<file path="src/rtl/core_pkg.sv">
// Shared branch-unit types: func3 encodings and the width-independent
// request/result flag bundles carried through the branch pipeline.
// No logic; XLEN-wide data travels alongside these structs in the parent.
package core_pkg;

  // RV32I/RV64I conditional-branch func3 encodings (010/011 are reserved)
  typedef enum logic [2:0] {
    F3_BEQ  = 3'b000,
    F3_BNE  = 3'b001,
    F3_BLT  = 3'b100,
    F3_BGE  = 3'b101,
    F3_BLTU = 3'b110,
    F3_BGEU = 3'b111
  } br_func3_e;

  // Flags captured in S1 when a request is accepted
  typedef struct packed {
    logic cond;        // raw condition result
    logic illegal;     // reserved func3
    logic pred_taken;  // fetch-stage direction prediction
  } br_req_t;

  // Flags presented at the S2 output
  typedef struct packed {
    logic taken;
    logic mispredict;
    logic illegal;
    logic misaligned;
  } br_res_t;

endpackage

</file>
<file path="src/rtl/branch_cond.sv">
// Purpose : combinational evaluation of the six conditional-branch conditions.
// Latency : 0 cycles (pure combinational).
// Backpr. : none; the caller owns all handshaking.
// Ports   : rs1/rs2 operands, func3 selector -> cond result, illegal for 010/011.
module branch_cond #(
  parameter int XLEN = 32
) (
  input  logic [XLEN-1:0] rs1,
  input  logic [XLEN-1:0] rs2,
  input  logic [2:0]      func3,
  output logic            cond,
  output logic            illegal
);
  import core_pkg::*;

  logic eq;
  logic lt_s;
  logic lt_u;

  assign eq   = (rs1 == rs2);
  assign lt_s = ($signed(rs1) < $signed(rs2));
  assign lt_u = (rs1 < rs2);

  always_comb begin
    cond    = 1'b0;
    illegal = 1'b0;
    case (func3)
      F3_BEQ:  cond = eq;
      F3_BNE:  cond = !eq;
      F3_BLT:  cond = lt_s;
      F3_BGE:  cond = !lt_s;
      F3_BLTU: cond = lt_u;
      F3_BGEU: cond = !lt_u;
      default: illegal = 1'b1;  // 010 / 011: never taken
    endcase
  end

endmodule

</file>
<file path="src/rtl/branch_resolve_unit.sv">
// Purpose : two-stage branch resolution: condition, target, redirect, mispredict, stats.
// Latency : 2 cycles from input transfer to out_valid; 1 request/cycle throughput.
// Backpr. : valid/ready; each stage advances when empty or draining, outputs hold while stalled.
// Ports   : in_valid/in_ready + rs1/rs2/func3/pc/imm/pred_* request; out_valid/out_ready +
//           taken/target/redirect_pc/mispredict/illegal/misaligned result; flush kills
//           in-flight work; cnt_clear zeroes branch_cnt/mispred_cnt.
module branch_resolve_unit #(
  parameter int XLEN      = 32,
  parameter int IMM_WIDTH = 13,
  parameter int CNT_WIDTH = 16,
  parameter int C_EXT     = 0
) (
  input  logic                 clk,
  input  logic                 rst_n,
  input  logic                 in_valid,
  output logic                 in_ready,
  input  logic [XLEN-1:0]      rs1,
  input  logic [XLEN-1:0]      rs2,
  input  logic [2:0]           func3,
  input  logic [XLEN-1:0]      pc,
  input  logic [IMM_WIDTH-1:0] imm,
  input  logic                 pred_taken,
  input  logic [XLEN-1:0]      pred_target,
  output logic                 out_valid,
  input  logic                 out_ready,
  output logic                 taken,
  output logic [XLEN-1:0]      target,
  output logic [XLEN-1:0]      redirect_pc,
  output logic                 mispredict,
  output logic                 illegal,
  output logic                 misaligned,
  input  logic                 flush,
  input  logic                 cnt_clear,
  output logic [CNT_WIDTH-1:0] branch_cnt,
  output logic [CNT_WIDTH-1:0] mispred_cnt
);
  import core_pkg::*;

  // ---------------- condition evaluation (input side) ----------------
  logic cond_in;
  logic illegal_in;

  branch_cond #(.XLEN(XLEN)) u_cond (
    .rs1     (rs1),
    .rs2     (rs2),
    .func3   (func3),
    .cond    (cond_in),
    .illegal (illegal_in)
  );

  logic [XLEN-1:0] imm_sext;
  logic [XLEN-1:0] target_in;
  logic [XLEN-1:0] pc4_in;

  assign imm_sext  = {{(XLEN-IMM_WIDTH){imm[IMM_WIDTH-1]}}, imm};
  assign target_in = pc + imm_sext;   // wraps modulo 2^XLEN
  assign pc4_in    = pc + XLEN'(4);

  // ---------------- pipeline state ----------------
  logic            s1_valid_q, s1_valid_d;
  br_req_t         s1_req_q, s1_req_d;
  logic [XLEN-1:0] s1_target_q, s1_target_d;
  logic [XLEN-1:0] s1_pc4_q, s1_pc4_d;
  logic [XLEN-1:0] s1_pred_target_q, s1_pred_target_d;

  logic            s2_valid_q, s2_valid_d;
  br_res_t         s2_res_q, s2_res_d;
  logic [XLEN-1:0] s2_target_q, s2_target_d;
  logic [XLEN-1:0] s2_redirect_q, s2_redirect_d;

  logic [CNT_WIDTH-1:0] branch_cnt_q, branch_cnt_d;
  logic [CNT_WIDTH-1:0] mispred_cnt_q, mispred_cnt_d;

  // Handshake: S2 drains on out_ready, S1 moves when S2 is empty or draining.
  logic s2_adv;
  logic s1_adv;
  logic in_fire;

  assign s2_adv   = s2_valid_q & out_ready;
  assign s1_adv   = s1_valid_q & (!s2_valid_q | out_ready);
  assign in_ready = !s1_valid_q | s1_adv;
  // A request presented alongside flush is dropped even though in_ready is high.
  assign in_fire  = in_valid & in_ready & !flush;

  // ---------------- S2 resolution from S1 contents ----------------
  logic s1_taken;
  logic s1_mispredict;
  logic s1_misaligned;

  assign s1_taken      = s1_req_q.cond & !s1_req_q.illegal;
  assign s1_mispredict = (s1_taken != s1_req_q.pred_taken) |
                         (s1_taken & s1_req_q.pred_taken & (s1_target_q != s1_pred_target_q));
  // Bit 0 of a branch target is zero by construction; only bit 1 matters without C.
  assign s1_misaligned = (C_EXT == 0) ? (s1_taken & s1_target_q[1]) : 1'b0;

  always_comb begin
    s1_valid_d       = s1_valid_q;
    s1_req_d         = s1_req_q;
    s1_target_d      = s1_target_q;
    s1_pc4_d         = s1_pc4_q;
    s1_pred_target_d = s1_pred_target_q;

    s2_valid_d       = s2_valid_q;
    s2_res_d         = s2_res_q;
    s2_target_d      = s2_target_q;
    s2_redirect_d    = s2_redirect_q;

    // S1
    if (flush) begin
      s1_valid_d = 1'b0;
    end else if (in_fire) begin
      s1_valid_d = 1'b1;
    end else if (s1_adv) begin
      s1_valid_d = 1'b0;
    end
    if (in_fire) begin
      s1_req_d.cond       = cond_in;
      s1_req_d.illegal    = illegal_in;
      s1_req_d.pred_taken = pred_taken;
      s1_target_d         = target_in;
      s1_pc4_d            = pc4_in;
      s1_pred_target_d    = pred_target;
    end

    // S2
    if (flush) begin
      s2_valid_d = 1'b0;
    end else if (s1_adv) begin
      s2_valid_d = 1'b1;
    end else if (s2_adv) begin
      s2_valid_d = 1'b0;
    end
    if (s1_adv && !flush) begin
      s2_res_d.taken      = s1_taken;
      s2_res_d.mispredict = s1_mispredict;
      s2_res_d.illegal    = s1_req_q.illegal;
      s2_res_d.misaligned = s1_misaligned;
      s2_target_d         = s1_target_q;
      s2_redirect_d       = s1_taken ? s1_target_q : s1_pc4_q;
    end
  end

  // ---------------- statistics ----------------
  always_comb begin
    branch_cnt_d  = branch_cnt_q;
    mispred_cnt_d = mispred_cnt_q;
    if (cnt_clear) begin
      branch_cnt_d  = '0;
      mispred_cnt_d = '0;
    end else if (s2_adv) begin
      if (branch_cnt_q != '1) begin
        branch_cnt_d = branch_cnt_q + CNT_WIDTH'(1);
      end
      if (s2_res_q.mispredict && (mispred_cnt_q != '1)) begin
        mispred_cnt_d = mispred_cnt_q + CNT_WIDTH'(1);
      end
    end
  end

  always_ff @(posedge clk or negedge rst_n) begin
    if (!rst_n) begin
      s1_valid_q       <= 1'b0;
      s1_req_q         <= '0;
      s1_target_q      <= '0;
      s1_pc4_q         <= '0;
      s1_pred_target_q <= '0;
      s2_valid_q       <= 1'b0;
      s2_res_q         <= '0;
      s2_target_q      <= '0;
      s2_redirect_q    <= '0;
      branch_cnt_q     <= '0;
      mispred_cnt_q    <= '0;
    end else begin
      s1_valid_q       <= s1_valid_d;
      s1_req_q         <= s1_req_d;
      s1_target_q      <= s1_target_d;
      s1_pc4_q         <= s1_pc4_d;
      s1_pred_target_q <= s1_pred_target_d;
      s2_valid_q       <= s2_valid_d;
      s2_res_q         <= s2_res_d;
      s2_target_q      <= s2_target_d;
      s2_redirect_q    <= s2_redirect_d;
      branch_cnt_q     <= branch_cnt_d;
      mispred_cnt_q    <= mispred_cnt_d;
    end
  end

  // ---------------- registered outputs ----------------
  assign out_valid   = s2_valid_q;
  assign taken       = s2_res_q.taken;
  assign mispredict  = s2_res_q.mispredict;
  assign illegal     = s2_res_q.illegal;
  assign misaligned  = s2_res_q.misaligned;
  assign target      = s2_target_q;
  assign redirect_pc = s2_redirect_q;
  assign branch_cnt  = branch_cnt_q;
  assign mispred_cnt = mispred_cnt_q;

endmodule

</file>
<file path="config.mk">
export PLATFORM = asap7
export DESIGN_NAME = branch_resolve_unit
export DESIGN_NICKNAME = d
export VERILOG_FILES = /design/src/rtl/core_pkg.sv /design/src/rtl/branch_cond.sv /design/src/rtl/branch_resolve_unit.sv
export SDC_FILE = /design/constraint.sdc
export NUM_CORES = 1
export LEC_CHECK = 0
export BUFFER_PORTS_ARGS = -buffer_cell BUFx2_ASAP7_75t_R
export CORE_MARGIN = 1
export CORE_UTILIZATION = 63
export CORNER = BC
export DETAILED_ROUTE_END_ITERATION = 8
export PLACE_DENSITY_LB_ADDON = 0.2
export SYNTH_ARGS = -nofsm -noshare
export SYNTH_HDL_FRONTEND = slang
export SYNTH_SLANG_ARGS = --single-unit
</file>
<file path="constraint.sdc">
# times in ps, capacitances in fF
create_clock -name clk -period 800 [get_ports clk]
set_input_delay 120 -clock clk [delete_from_list [all_inputs] [get_ports clk]]
set_output_delay 120 -clock clk [all_outputs]
set_load 1 [all_outputs]
</file>
==> flow_metrics.py, run 1 <==
metrics = {
    "run_status": {
        "status": "finished clean",
    },
    "logic_synthesis": {
        "syn_inst": 1442,
        "synth_async_sr_flop_share_pct": 100,
        "synth_ff_type": "DFFASRHQNx1",
        "synth_seq_cells": 201,
        "synth_area_um2": 196,
        "synth_seq_area_share_pct": 38.9,
        "synth_area_leader_cell": "DFFASRHQNx1",
        "synthTopCellsByCount": "INVx1, DFFASRHQNx1, NAND2x1",
        "synth.most_common_cell": "INVx1",
        "netlist.area_leader.share_pct": 38.9,
        "synthDistinctLibCells": 45,
        "yosysWarnings": 1,
        "avgSynthCellArea_um2": 0.136,
        "synth.area.top_cells": "DFFASRHQNx1, XNOR2x2, NAND2x1, OA21x2, XOR2x2",
    },
    "worst_setup_path": {
        "reg2reg_depth": 9,
        "cp_max_fo": 37,
        "path_buf_inv": 2,
        "r2r_slack_ps": 475,
        "r2r_start": "mispred_cnt[0]$_DFFE_PN0P_",
        "path_class": "in -> reg",
        "critPathLaunchType": "input port",
        "path_cells": "BUFx2 -> INVx1 -> NAND2x1 -> OAI21x1 -> OA211x2 -> OR3x1 -> AND2x2 -> OA211x2 -> XNOR2x2 -> AO21x1",
        "critical_path.top_delay_family": "buffers and inverters",
        "r2r_end": "mispred_cnt[3]$_DFFE_PN0P_",
        "arrival_ps": 453,
        "cpPeakStageDelay_ps": 86,
        "crit_required_ps": 854,
        "crit_slowest_cell": "INVx1",
        "crit_path_end_kind": "flop",
        "cpMostUsedCell": "OA211x2",
    },
    "placement": {
        "numPortBuffers": 252,
        "place_area_um2": 222,
        "hpwl_um": 3240,
        "place.gp.congestion": 0.599,
    },
    "global_route": {
        "grt_pass1_vias": 13129,
        "grt_max_degree": 133,
        "globalRouteTotalUtil_pct": 12.9,
        "grtUsagem2_pct": 32.2,
        "grt_overflow": 0,
        "use_m3_pct": 25.0,
        "busiest_layer": "M2",
        "grt_first_pass_wirelength_um": 6540,
        "m4_usage_pct": 3.37,
    },
    "sta": {
        "fin_crit_ps": 399,
        "tns_ps": 0,
        "fmax_mhz": 2510,
        "tightest_slew_ps": 309,
        "finalHoldViolations": 0,
        "rsz0062_at_grt": "no",
        "worst_slew_margin_rel_pct": 3.30,
        "fin_crit_sh_pct": 49.9,
        "setup_viol": 0,
        "fin_skew_ps": 4.21,
        "report.final.slew_viol_count": 0,
    },
    "clocking": {
        "clk_latency_ps": 71,
        "post_cts_resized": 0,
        "path_clk_slew_ps": 12,
        "holdBufCountCts": 0,
        "cts_tree": "built",
        "clk_path_buf_depth": 3,
        "cts_sinks": 201,
        "cts_inserted_buffers": 24,
        "cts_root_buf": "BUFx4",
        "cts_setup_buffers": 0,
        "htreeDepth": 1,
    },
    "floorplanning": {
        "fp.dieH_um": 19.6,
        "die_area_um2": 385,
        "core.rowCount": 65,
        "initial_core_util_pct": 63.4,
        "ios": 253,
        "coreArea_um2": 309,
        "fp.dieW_um": 19.6,
    },
    "min_path": {
        "hold_end": "s1_pc4_q[10]$_DFFE_PN0P_",
        "hold_path_class": "reg -> reg",
        "whs_path_depth": 1,
        "min_from": "s1_pc4_q[10]$_DFFE_PN0P_",
    },
    "pwr": {
        "p_leak_nw": 124,
        "power.total_mw": 1.17,
        "pwr_density_cell_nw_per_um2": 5120,
        "ir_drop_uv": 1460,
    },
    "detailed_routing": {
        "ant_nets": 0,
        "via_per_inst": 7.29,
        "wire_per_inst_um": 2.11,
        "dr_wl_m4_um": 603,
        "drtIter0Drc": 450,
        "vias": 14537,
        "firstDrtPassIters": 4,
        "wl_m2_um": 1480,
        "wirelength_um": 4200,
        "wl_m3_um": 1960,
        "drc": 0,
    },
    "final_layout": {
        "area_growth_pct": 16.5,
        "fin_area_um2": 228,
        "drive_above_1_share_pct": 39.4,
        "n_antenna_cell": 0,
        "fillers": 1632,
        "final_nets": 2001,
    },
    "flow_run": {
        "cap_violations": 0,
    },
}
worst max-delay path by stage:
stage	endpoint	start	cells after the start
finish	s1_target_q[30]$_DFFE_PN0P_	imm[12]	10
global placement	s1_target_q[30]$_DFFE_PN0P_	imm[12]	10
CTS	s1_target_q[30]$_DFFE_PN0P_	imm[12]	10
floorplan	s1_pc4_q[31]$_DFFE_PN0P_	pc[5]	10
global route	s1_target_q[30]$_DFFE_PN0P_	imm[12]	10
detailed placement	s1_target_q[30]$_DFFE_PN0P_	imm[12]	10
layout make-up:
type / instances / area [um^2] / share of cell area, %
Timing Repair Buffer: 255 / 18.7 / 8.18
Clock buffer: 43 / 6.60 / 2.89
Tie cell: 201 / 8.79 / 3.85
Inverter: 210 / 9.19 / 4.03
Sequential cell: 201 / 76.2 / 33.4
Multi-Input combinational cell: 955 / 105 / 46.0
Tap cell: 130 / 3.79 / 1.66
layout by cell type (no fill, tap or decap), drive strengths merged, types with 2 or more instances in the layout:
master,Yosys,routed
BUF,75,298
INV,210,210
DFFASRHQN,201,201
TIEHI,1,201
NAND2,130,130
AO21,111,111
OA21,106,106
XNOR2,74,74
XOR2,64,64
NOR2,62,62
AND2,52,52
AND3,52,52
OA211,50,50
OR2,46,46
OR3,34,34
AOI21,31,31
MAJ,25,25
OR4,18,18
OAI21,16,16
AND4,14,14
OR5,13,13
AND5,10,10
AO22,8,8
AO221,8,8
AO31,5,5
AOI22,4,4
AO32,3,3
NOR3,3,3
AO222,3,3
AOI211,2,2
AO211,2,2
OA31,2,2
FA,2,2
state kept, by name, summed over array words and instances (netlist names):
register	flops
s1_req_q	3
mispred_cnt	16
mispredict	1
target	32
s1_pc4_q	32
s1_target_q	32
misaligned	1
illegal	1
s1_pred_target_q	32
taken	1
branch_cnt	16
out_valid	1
s1_valid_q	1
redirect_pc	32
cells by family (layout without fill, tap and decap cells):
family          Yosys count  in the layout  synth area share (%)
simple gates            435            435                  20.6
compound gates          355            355                  19.7
buf+inv                 285            508                  7.60
flops                   201            201                  38.9
xor+xnor                138            138                  11.3
fa+ha+maj                27             27                  1.88
other cells               1            201                0.0223
metal layers:
layer	share of wire, %	vias to the layer above
M7	0	-
M3	47	1180
M4	14	167
M1	-	5375
M5	3.8	0
M6	0	0
M2	35	7815
stage by stage:
stage / hold WS, ps / setup slack [ps] / cells / utilization (%)
finish: 41.4 / 401 / 1995 / 73.9
global route: 42.4 / 386 / 1995 / 73.9
CTS: 41.3 / 404 / 1995 / 73.9
detailed placement: 41.0 / 334 / 1952 / 71.7
global placement: 40.6 / 339 / 1952 / 71.7
floorplan: 39.5 / 425 / 1642 / -
power by group:
part | internal (mW) | switching (mW) | leakage [nW]
combinational | 0.207 | 0.177 | 95.6
clock | 0.207 | 0.134 | 5.60
sequential | 0.396 | 0.0497 | 23.2
total | 0.809 | 0.360 | 124
(Power assumes the default switching activity.)
==> run 2: changes to the inputs <==
--- a/config.mk
+++ b/config.mk
@@ -7,7 +7,7 @@
 export LEC_CHECK = 0
 export BUFFER_PORTS_ARGS = -buffer_cell BUFx2_ASAP7_75t_R
 export CORE_MARGIN = 1
-export CORE_UTILIZATION = 63
+export CORE_UTILIZATION = 58
 export CORNER = BC
 export DETAILED_ROUTE_END_ITERATION = 8
 export PLACE_DENSITY_LB_ADDON = 0.2
==> constraint.sdc (replaced) <==
# times in ps, capacitances in fF
create_clock -name clk -period 387 [get_ports clk]
set_input_delay 58.05 -clock clk [delete_from_list [all_inputs] [get_ports clk]]
set_output_delay 58.05 -clock clk [all_outputs]
set_load 1 [all_outputs]
==> flow_metrics.py, run 2 (same netlist as run 1, synthesis figures left out) <==
metrics = {
    "worst_setup_path": {
        "r2r_end": "mispred_cnt[3]$_DFFE_PN0P_",
        "crit_path_end_kind": "flop",
        "arrival_ps": 376,
        "cp_max_fo": 13,
        "r2r_start": "mispred_cnt[0]$_DFFE_PN0P_",
        "path_class": "reg -> reg",
        "reg2reg_depth": 9,
        "r2r_slack_ps": 67,
        "crit_required_ps": 443,
        "critPathLaunchType": "flop",
    },
    "placement": {
        "hpwl_um": 3360,
        "place_area_um2": 223,
        "place.gp.congestion": 0.593,
        "numPortBuffers": 252,
    },
    "global_route": {
        "grt_overflow": 0,
        "grt_pass1_vias": 13393,
        "globalRouteTotalUtil_pct": 12.3,
        "grt_max_degree": 90,
        "grt_first_pass_wirelength_um": 6660,
    },
    "sta": {
        "fin_crit_sh_pct": 82.7,
        "rsz0062_at_grt": "no",
        "report.final.slew_viol_count": 0,
        "worst_slew_margin_rel_pct": 18.0,
        "fin_crit_ps": 320,
        "tightest_slew_ps": 262,
        "finalHoldViolations": 0,
        "tns_ps": 0,
        "fin_skew_ps": 5.55,
        "setup_viol": 0,
        "fmax_mhz": 3120,
    },
    "clocking": {
        "cts_inserted_buffers": 25,
        "post_cts_resized": 0,
        "cts_setup_buffers": 0,
        "cts_sinks": 201,
        "cts_root_buf": "BUFx4",
        "path_clk_slew_ps": 12,
        "holdBufCountCts": 30,
        "clk_latency_ps": 72,
        "cts_tree": "built",
        "clk_path_buf_depth": 3,
        "htreeDepth": 1,
    },
    "final_layout": {
        "layout_common_cells": "BUFx2, INVx1, DFFASRHQNx1, TIEHIx1, NAND2x1",
        "drive_above_1_share_pct": 40.9,
        "final_common_cell": "BUFx2",
        "final_nets": 2048,
        "area_growth_pct": 18.7,
        "fin_area_um2": 233,
        "finish.utilization_pct": 70.2,
        "n_antenna_cell": 0,
    },
    "floorplanning": {
        "fp.dieH_um": 20.4,
        "ios": 253,
        "coreArea_um2": 331,
        "initial_core_util_pct": 59.2,
        "fp.dieW_um": 20.4,
        "die_area_um2": 415,
        "core.rowCount": 67,
    },
    "pwr": {
        "ir_drop_uv": 3420,
        "p_leak_nw": 128,
        "pwr_density_cell_nw_per_um2": 10500,
    },
    "detailed_routing": {
        "firstDrtPassIters": 4,
        "vias": 14495,
        "drtIter0Drc": 323,
        "via_per_inst": 7.08,
        "drc": 0,
        "wirelength_um": 4260,
        "ant_nets": 0,
        "wire_per_inst_um": 2.08,
    },
    "min_path": {
        "hold_path_class": "in -> reg",
        "hold_end": "s1_pc4_q[1]$_DFFE_PN0P_",
        "whs_path_depth": 2,
        "min_from": "pc[1]",
    },
    "flow_run": {
        "cap_violations": 0,
    },
    "run_status": {
        "status": "finished clean",
    },
}
[run 2: cell types whose count changed in the layout (fill, tap and decap cells not counted)]
cell    previous run  this run
INVx3              0         1
INVx5              0         2
BUFx3              3        11
BUFx2            259       292
BUFx24             0         1
BUFx6f             0         3
[run 2: power by group]
group          leakage [nW]  total, mW  internal (mW)  switching (mW)
registers              23.2      0.920          0.817           0.102
clock network          5.77      0.717          0.430           0.287
logic                  98.6      0.798          0.431           0.366
[run 2: critical path, stage by stage, from the launching register on]
cell and delay, ps:
DFFASRHQNx1 52, OR5x1 39, OR5x1 46, OR5x1 41, NOR2x1 9, OR3x1 37
OR3x1 25, OR2x2 19, XNOR2x2 21, AND2x2 14
[run 2: area by class of cell]
cell class | instances | area (um^2)
fill | 1811 | 98.6
tap | 134 | 3.91
timing repair buffer | 301 | 22.7
sequential | 201 | 76.2
multi-input combinational | 955 | 105
clock inverter | 3 | 0.277
clock buffer | 42 | 6.53
inverter | 210 | 9.19
tie | 201 | 8.79
[run 2: metrics by stage]
stage	hold slack (ps)	instances	power, mW	setup slack [ps]
floorplan	39.5	1642	1.50	73.6
global placement	40.6	1968	1.71	45.5
detailed placement	40.9	1968	1.72	43.9
CTS	0.0388	2043	2.44	67.7
global route	0.190	2047	2.51	57.3
finish	2.77	2047	2.43	66.9
[run 2: worst max path at each step]
stage | from | end | slack [ps] | cells past startpoint
floorplan | pc[5] | s1_pc4_q[31]$_DFFE_PN0P_ | 74 | 10
global route | mispred_cnt[0]$_DFFE_PN0P_ | mispred_cnt[3]$_DFFE_PN0P_ | 57 | 9
detailed placement | pc[0] | s1_target_q[29]$_DFFE_PN0P_ | 44 | 13
finish | mispred_cnt[0]$_DFFE_PN0P_ | mispred_cnt[3]$_DFFE_PN0P_ | 67 | 9
global placement | pc[0] | s1_target_q[29]$_DFFE_PN0P_ | 45 | 13
CTS | mispred_cnt[0]$_DFFE_PN0P_ | mispred_cnt[3]$_DFFE_PN0P_ | 68 | 9
[run 2: layer usage]
metal  vias to the layer above  wire length [um]  global-route usage, %
M1                        5469                 -                      -
M7                           -                 0                      0
M3                        1020              1990                   24.1
M4                         168               599                   3.88
M2                        7838              1520                   30.0
M5                           0               149                   2.52
M6                           0                 0                      0
